$ cat src/rtl/hazard_pkg.sv
// Shared types for the pipeline hazard controller: forwarding selects, vector-stall FSM states
// and the vector-occupancy counter width helper.
package hazard_pkg;

    typedef enum logic [1:0] {
        FWD_RF = 2'b00,
        FWD_W  = 2'b01,
        FWD_M  = 2'b10
    } fwd_sel_t;

    typedef enum logic {
        IDLE     = 1'b0,
        VEC_WAIT = 1'b1
    } vec_state_t;

    // Counter width for a VEC_LAT-cycle vector op, never narrower than one bit
    function automatic int unsigned vec_cnt_w(input int unsigned lat);
        return (lat > 1) ? $clog2(lat) : 1;
    endfunction

endpackage

$ cat src/rtl/forward_select.sv
// Operand forwarding select for one E-stage source register; M has priority over W.
module forward_select
    import hazard_pkg::*;
#(
    parameter int unsigned REG_AW = 4
) (
    input  logic [REG_AW-1:0] i_ra_e,
    input  logic [REG_AW-1:0] i_wa_m,
    input  logic [REG_AW-1:0] i_wa_w,
    input  logic              i_we_m,
    input  logic              i_we_w,
    output fwd_sel_t          o_sel_c
);

    always_comb begin
        o_sel_c = FWD_RF;
        if (i_we_m && (i_wa_m == i_ra_e)) begin
            o_sel_c = FWD_M;
        end else if (i_we_w && (i_wa_w == i_ra_e)) begin
            o_sel_c = FWD_W;
        end
    end

endmodule

$ cat src/rtl/hazard_controller.sv
// Five-stage pipeline hazard controller: forwarding, load-use stall, branch flush and a
// counter FSM freezing the pipe during multi-cycle vector memory ops. Define HAZARD_PERF_EN for perf counters.
module hazard_controller
    import hazard_pkg::*;
#(
    parameter int unsigned REG_AW  = 4,
    parameter int unsigned VEC_LAT = 4
) (
    input  logic              clk,
    input  logic              rst,
    input  logic [REG_AW-1:0] RA1D,
    input  logic [REG_AW-1:0] RA2D,
    input  logic [REG_AW-1:0] RA1E,
    input  logic [REG_AW-1:0] RA2E,
    input  logic [REG_AW-1:0] WA3E,
    input  logic [REG_AW-1:0] WA3M,
    input  logic [REG_AW-1:0] WA3W,
    input  logic              RegWriteM,
    input  logic              RegWriteW,
    input  logic              MemtoRegE,
    input  logic              BranchTakenE,
    input  logic              VecMemM,
    output logic [1:0]        ForwardAE,
    output logic [1:0]        ForwardBE,
    output logic              StallF,
    output logic              StallD,
    output logic              StallE,
    output logic              StallM,
    output logic              FlushD,
    output logic              FlushE,
    output logic              FlushW,
    output logic              VecBusy
`ifdef HAZARD_PERF_EN
    ,
    output logic [31:0]       PerfStallCnt,
    output logic [31:0]       PerfFlushCnt
`endif
);

    localparam int unsigned CNT_W = vec_cnt_w(VEC_LAT);
    localparam logic [CNT_W-1:0] CNT_LOAD = CNT_W'((VEC_LAT > 1) ? (VEC_LAT - 2) : 0);

    fwd_sel_t          w_fwd_a;
    fwd_sel_t          w_fwd_b;
    vec_state_t        r_state;
    vec_state_t        w_state_nxt;
    logic [CNT_W-1:0]  r_cnt;
    logic [CNT_W-1:0]  w_cnt_nxt;
    logic              r_vec_busy;
    logic              w_vstall;
    logic              w_ldstall;

    forward_select #(.REG_AW(REG_AW)) u_fwd_a (
        .i_ra_e  (RA1E),
        .i_wa_m  (WA3M),
        .i_wa_w  (WA3W),
        .i_we_m  (RegWriteM),
        .i_we_w  (RegWriteW),
        .o_sel_c (w_fwd_a)
    );

    forward_select #(.REG_AW(REG_AW)) u_fwd_b (
        .i_ra_e  (RA2E),
        .i_wa_m  (WA3M),
        .i_wa_w  (WA3W),
        .i_we_m  (RegWriteM),
        .i_we_w  (RegWriteW),
        .o_sel_c (w_fwd_b)
    );

    always_ff @(posedge clk or negedge rst) begin
        if (!rst) begin
            r_state    <= IDLE;
            r_cnt      <= '0;
            r_vec_busy <= 1'b0;
        end else begin
            r_state    <= w_state_nxt;
            r_cnt      <= w_cnt_nxt;
            r_vec_busy <= (w_state_nxt == VEC_WAIT);
        end
    end

    // The cycle the op leaves M (cnt==0) is not stalled, so the op occupies M for VEC_LAT cycles
    always_comb begin
        w_state_nxt = r_state;
        w_cnt_nxt   = r_cnt;
        w_vstall    = 1'b0;
        case (r_state)
            IDLE: begin
                if (VecMemM && (VEC_LAT > 1)) begin
                    w_vstall    = 1'b1;
                    w_cnt_nxt   = CNT_LOAD;
                    w_state_nxt = VEC_WAIT;
                end
            end
            VEC_WAIT: begin
                if (r_cnt != '0) begin
                    w_vstall  = 1'b1;
                    w_cnt_nxt = r_cnt - CNT_W'(1);
                end else begin
                    w_state_nxt = IDLE;
                end
            end
            default: begin
                w_state_nxt = IDLE;
            end
        endcase
    end

    assign w_ldstall = MemtoRegE && ((WA3E == RA1D) || (WA3E == RA2D));

    // Everything is forced quiet while reset is held
    assign ForwardAE = rst ? w_fwd_a : FWD_RF;
    assign ForwardBE = rst ? w_fwd_b : FWD_RF;
    assign StallF    = rst && (w_vstall || w_ldstall);
    assign StallD    = rst && (w_vstall || w_ldstall);
    assign StallE    = rst && w_vstall;
    assign StallM    = rst && w_vstall;
    assign FlushW    = rst && w_vstall;
    assign FlushD    = rst && !w_vstall && BranchTakenE;
    assign FlushE    = rst && !w_vstall && (BranchTakenE || w_ldstall);
    assign VecBusy   = r_vec_busy;

`ifdef HAZARD_PERF_EN
    logic [31:0] r_perf_stall;
    logic [31:0] r_perf_flush;

    always_ff @(posedge clk or negedge rst) begin
        if (!rst) begin
            r_perf_stall <= '0;
            r_perf_flush <= '0;
        end else begin
            if (StallF) begin
                r_perf_stall <= r_perf_stall + 32'd1;
            end
            if (FlushD || FlushE) begin
                r_perf_flush <= r_perf_flush + 32'd1;
            end
        end
    end

    assign PerfStallCnt = r_perf_stall;
    assign PerfFlushCnt = r_perf_flush;
`endif

endmodule

$ cat config.mk
export PLATFORM = ihp-sg13g2
export DESIGN_NAME = hazard_controller
export DESIGN_NICKNAME = d
export VERILOG_FILES = /design/src/rtl/hazard_pkg.sv /design/src/rtl/forward_select.sv /design/src/rtl/hazard_controller.sv
export SDC_FILE = /design/constraint.sdc
export NUM_CORES = 1
export LEC_CHECK = 0
export BUFFER_PORTS_ARGS = -buffer_cell sg13g2_buf_2
export CAP_MARGIN = 10
export CORE_AREA = 24 24 87 90
export CTS_CLUSTER_SIZE = 7
export DETAILED_ROUTE_END_ITERATION = 6
export DIE_AREA = 0 0 111 114
export PLACE_DENSITY_LB_ADDON = 0.05
export SLEW_MARGIN = 15
export SYNTH_ARGS = -nofsm -noshare
export SYNTH_HDL_FRONTEND = slang
export SYNTH_HIERARCHICAL = 1
export SYNTH_SLANG_ARGS = --single-unit
$ cat constraint.sdc
create_clock -name clk -period 0.8 [get_ports clk]
set_clock_uncertainty 0.05 [all_clocks]
set_input_delay 0.08 -clock clk [delete_from_list [all_inputs] [get_ports clk]]
set_output_delay 0.08 -clock clk [all_outputs]
set_load 0.02 [all_outputs]
After elaboration in Yosys (flattened, before gate mapping)

Cells that the tools add are included.

Add/sub/neg operators: 1
Eq/ne operators: 8
Mux-type cells: 12
Bitwise operators: 1
Reductions and logical operators: 16

Operators with widths:

| operator                                                           | number |
|---|---|
| 4-bit == test                                                      | 6 |
| 2-bit 2-to-1 mux                                                   | 6 |
| 1-bit logical AND                                                  | 10 |
| 1-bit 2-to-1 mux                                                   | 4 |
| 2-bit one-hot mux with 2 select lines                              | 1 |
| 1-bit logical OR                                                   | 3 |
| 2-bit by 1-bit != test with 1-bit output, second input constant    | 1 |
| 2-bit != test, second input constant                               | 1 |
| 1-bit one-hot mux with 2 select lines                              | 1 |
| 2-bit AND reduction                                                | 1 |
| 2-bit nonzero test                                                 | 1 |
| 2-bit by 1-bit subtractor with 2-bit output, second input constant | 1 |
| 1-bit zero test                                                    | 1 |
| 1-bit inverter                                                     | 1 |

Register bits after elaboration: 3
Bits of input ports: 35
Output and inout port bits: 12
Word-level logic and storage cells: 40

Depth between registers and ports, before layout

Word-level depth: 6
Depth in mapped cells: 5
Gate-level depth less buffers: 5

By module

The synthesis kept the hierarchy.

By module, submodules not included:

| module            | instances | cells an instance | area each (sq um) | sequential area each (sq um) |
|---|---|---|---|---|
| hazard_controller | 1         | 36                | 506.2             | 147.0 |
| forward_select    | 2         | 17                | 192.3             | 0.0 |

Least setup slack after synthesis

No wires, ideal clock.

Kind: reg2out
From: register VecBusy (netlist name)
To: output port StallF
Arrival: 935 ps
Data required time: 670 ps
Path slack: -265 ps
Cell stages (with the launch flop): 6
Path buffers: 1
Cell sequence: dfrbpq_1 > nor2b_2 > a21oi_2 > and2_1 > nand2b_1 > buf_1

RTL lines:

| element          | line                    | RTL |
|---|---|---|
| end: declaration | hazard_controller.sv:25 | `output logic StallF,` |

==> results.sh <==
export IMPL_clockBufferDepth=2
export IMPL_syn_area_sq_um=890.9
export IMPL_fill_cells=258
export IMPL_power_switching_uw=356.8
export IMPL_path_max_fanout=3
export IMPL_crit_family="simple AND/OR/NAND/NOR gates"
export IMPL_final_max_slew_viol_count=0
export IMPL_synth_seq_area_share_pct=16.50
export IMPL_grt_setup_unrepaired="yes"
export IMPL_dr_pass1_iters=4
export IMPL_htreeDepth=1
export IMPL_place_congestion=0.5037
export IMPL_core_area_sq_um=3803
export IMPL_timing_worst_slew_pin_value_ps=114.3
export IMPL_start_util_pct=23.43
export IMPL_switching_share_pct=33.92
export IMPL_clock_root_buffer="buf_2"
export IMPL_status="complete, but fails checks"
export IMPL_syn_to_final_growth_pct=90.83
export IMPL_totalWireLength_microns=3051
export IMPL_total_power_uw=1052
export IMPL_netlist_instances=70
export IMPL_wl_per_cell_microns=23.47
export IMPL_setup_viol=11
export IMPL_first_iter_violations=16
export IMPL_antenna_found_initial=0
export IMPL_synth_top_area_cell="xor2_1"
export IMPL_multi_input_comb_area_sq_um=725.8
export IMPL_synth_avg_cell_area_sq_um=12.73
export IMPL_drive_above_1_share_pct=48.46
export IMPL_metal4_length_microns=20
export IMPL_violations="negative setup slack"
export IMPL_first_global_vias=677
export IMPL_cts_tree="built"
export IMPL_cp_start_kind="flop"
export IMPL_clk_pin_slew_ps=30
export IMPL_drc_errors=0
export IMPL_die_x_microns=111
export IMPL_drv_cap=0
export IMPL_dieHeight_microns=114
export IMPL_floorplan_tapcells=0
export IMPL_criticalPathCategory="reg2out"
export IMPL_postRouteAntennaNets=0
export IMPL_leakagePower_uw=0.1426
export IMPL_critPathSlowestCell="dfrbpq_2"
export IMPL_fin_crit_sh_pct=116.1
export IMPL_netlist_area_leader_share_pct=26.07
export IMPL_comb_power_share_pct=57.3
export IMPL_final_hold_violation_count=0
export IMPL_grt_max_degree=7
export IMPL_crit_arrival_ps=800
export IMPL_insertion_delay_ps=130
export IMPL_crit_required_ps=670
export IMPL_yosys_top_cells_area="xor2_1 26%, dfrbpq_1 16%, nor4_2 9.8%"
export IMPL_layout_setup_ws_ps=-128.6
export IMPL_grt_pass1_wl_microns=4550
export IMPL_pin_count=47
export IMPL_vias_per_cell=4.592
export IMPL_yosys_warnings=5
export IMPL_fin_setup_tns_ps=-924.1
export IMPL_hp_class="in2reg"
export IMPL_crit_chain="nor2b_2, a21oi_2, and2_2, nand2b_1, buf_2"
export IMPL_nets=166
export IMPL_clkPwrFrac_pct=11.7
export IMPL_fin_util_pct=44.70
export IMPL_portBuffers=46
export IMPL_finalCriticalPeriod_ps=928.6
export IMPL_wl_metal3_microns=1227
export IMPL_p_int_uw=695.1
export IMPL_top_layer_used="Metal4"
export IMPL_globalRouteOverflowTotal=0
export IMPL_drt_metal2_wl_microns=1803
export IMPL_power_density_nw_per_um2=618.8
export IMPL_irDropWorstVdd_mv=2.524
export IMPL_dpl_hpwl_microns=2717
export IMPL_pwr_share_seq_pct=31.0
export IMPL_regArea_sq_um=148.8
export IMPL_critical_path_buf_inv_count=1
export IMPL_cts_buffers=3
export IMPL_syn_nets=105
export IMPL_worst_setup_path_end_kind="output port"
export IMPL_clock_sinks=3
export IMPL_grt_usage_pct=3.451
export IMPL_ys_types=19
export IMPL_cp_slowest_stage_delay_ps=190
export IMPL_fin_cells=130
export IMPL_drv_fanout=0
export IMPL_slew_headroom_pct=95.44
export IMPL_place_ws_ps=-131.6
export IMPL_diodes=0
export IMPL_max_freq_mhz=1077
export IMPL_row_count=16
export IMPL_dieArea_sq_um=12650
export IMPL_place_inst=125
export IMPL_via_count=597
export IMPL_ys_ff_latch=3
## per-layer routing
| layer | up-vias | track usage [%] |
|---|---|---|
| Metal5 | - | 0 |
| Metal4 | 0 | 0 |
| Metal3 | 4 | 5.200 |
| Metal2 | 241 | 9.140 |
| Metal1 | 352 | - |
## registers in the layout (all words and copies together), names as in the netlist
| signal | cells |
|---|---|
| r_cnt | 2 |
| VecBusy | 1 |
## area by class of cell
type | instances | share of cell area (%)
Sequential cell | 3 | 8.751
Timing Repair Buffer | 59 | 45.04
Multi-Input combinational cell | 59 | 42.69
Clock inverter | 1 | 0.3202
Inverter | 5 | 1.601
Clock buffer | 3 | 1.601
## power by group through the flow
stage	clock network [uW]	registers [uW]	logic [uW]
floorplan	0	344	292
global placement	0	331	543
detailed placement	0	330	540
CTS	126	327	601
global route	136	332	661
finish	124	326	603
## kinds of logic after synthesis
logic type                after synthesis  share of synthesized area [%]
xor gates and xnor gates               18                          29.33
DFF                                     3                          16.50
AOI/OAI and AO/OA                       7                          8.139
buffers and inverters                   8                          5.499
and+or+nand+nor                        34                          40.53
## per-stage QoR
| step | instance area, sq um | hold slack, ps |
|---|---|---|
| finish | 1700 | 73.34 |
| global route | 1700 | 91.74 |
| CTS | 1638 | 73.55 |
| detailed placement | 1377 | 216.8 |
| global placement | 1377 | 222.0 |
| floorplan | 896.3 | 127.0 |
## worst register-to-register path, stage delays in order, from the launching register on
cell and delay [ps]:
dfrbpq_2 190, nor2b_2 110, a21oi_2 70, buf_1 90
## cells in the mapped netlist (all sizes together)
library cell	n
a21oi	2
a22oi	2
and2	6
and4	2
buf	3
dfrbpq	3
inv	5
nand2	3
nand2b	4
nand3	2
nor2	4
nor2b	7
nor3	2
nor4	4
o21ai	3
xnor2	2
xor2	16
## path summary, 6_finish.rpt
path                       cells after the start      from       end  slack, ps
max                                            5   VecBusy    StallD       -130
min                                            3   VecMemM  r_cnt[1]         70
max reg2reg                                    3   VecBusy   VecBusy        180
min reg2reg                                    2  r_cnt[1]  r_cnt[0]        250
max in group asynchronous                      2       rst  r_cnt[1]        450
min in group asynchronous                      1       rst   VecBusy         90
## cells in the final DEF, fill, tap and decap left out, drive strengths merged
| cell type | instances |
|---|---|
| buf | 62 |
| xor2 | 16 |
| nor2b | 7 |
| inv | 6 |
| and2 | 6 |
| nor2 | 4 |
| nor4 | 4 |
| nand2b | 4 |
| o21ai | 3 |
| nand2 | 3 |
| dfrbpq | 3 |
| a22oi | 2 |
| and4 | 2 |
| xnor2 | 2 |
| nor3 | 2 |
| nand3 | 2 |
| a21oi | 2 |
## what timing repair did
item | CTS | global route
resized for setup | 18 | 4
setup buffers | 1 | 0
pin swaps | 14 | 0
hold buffers | 0 | 0
setup endpoints to repair | 11 | 11
Power figures use the tool's default switching activity.
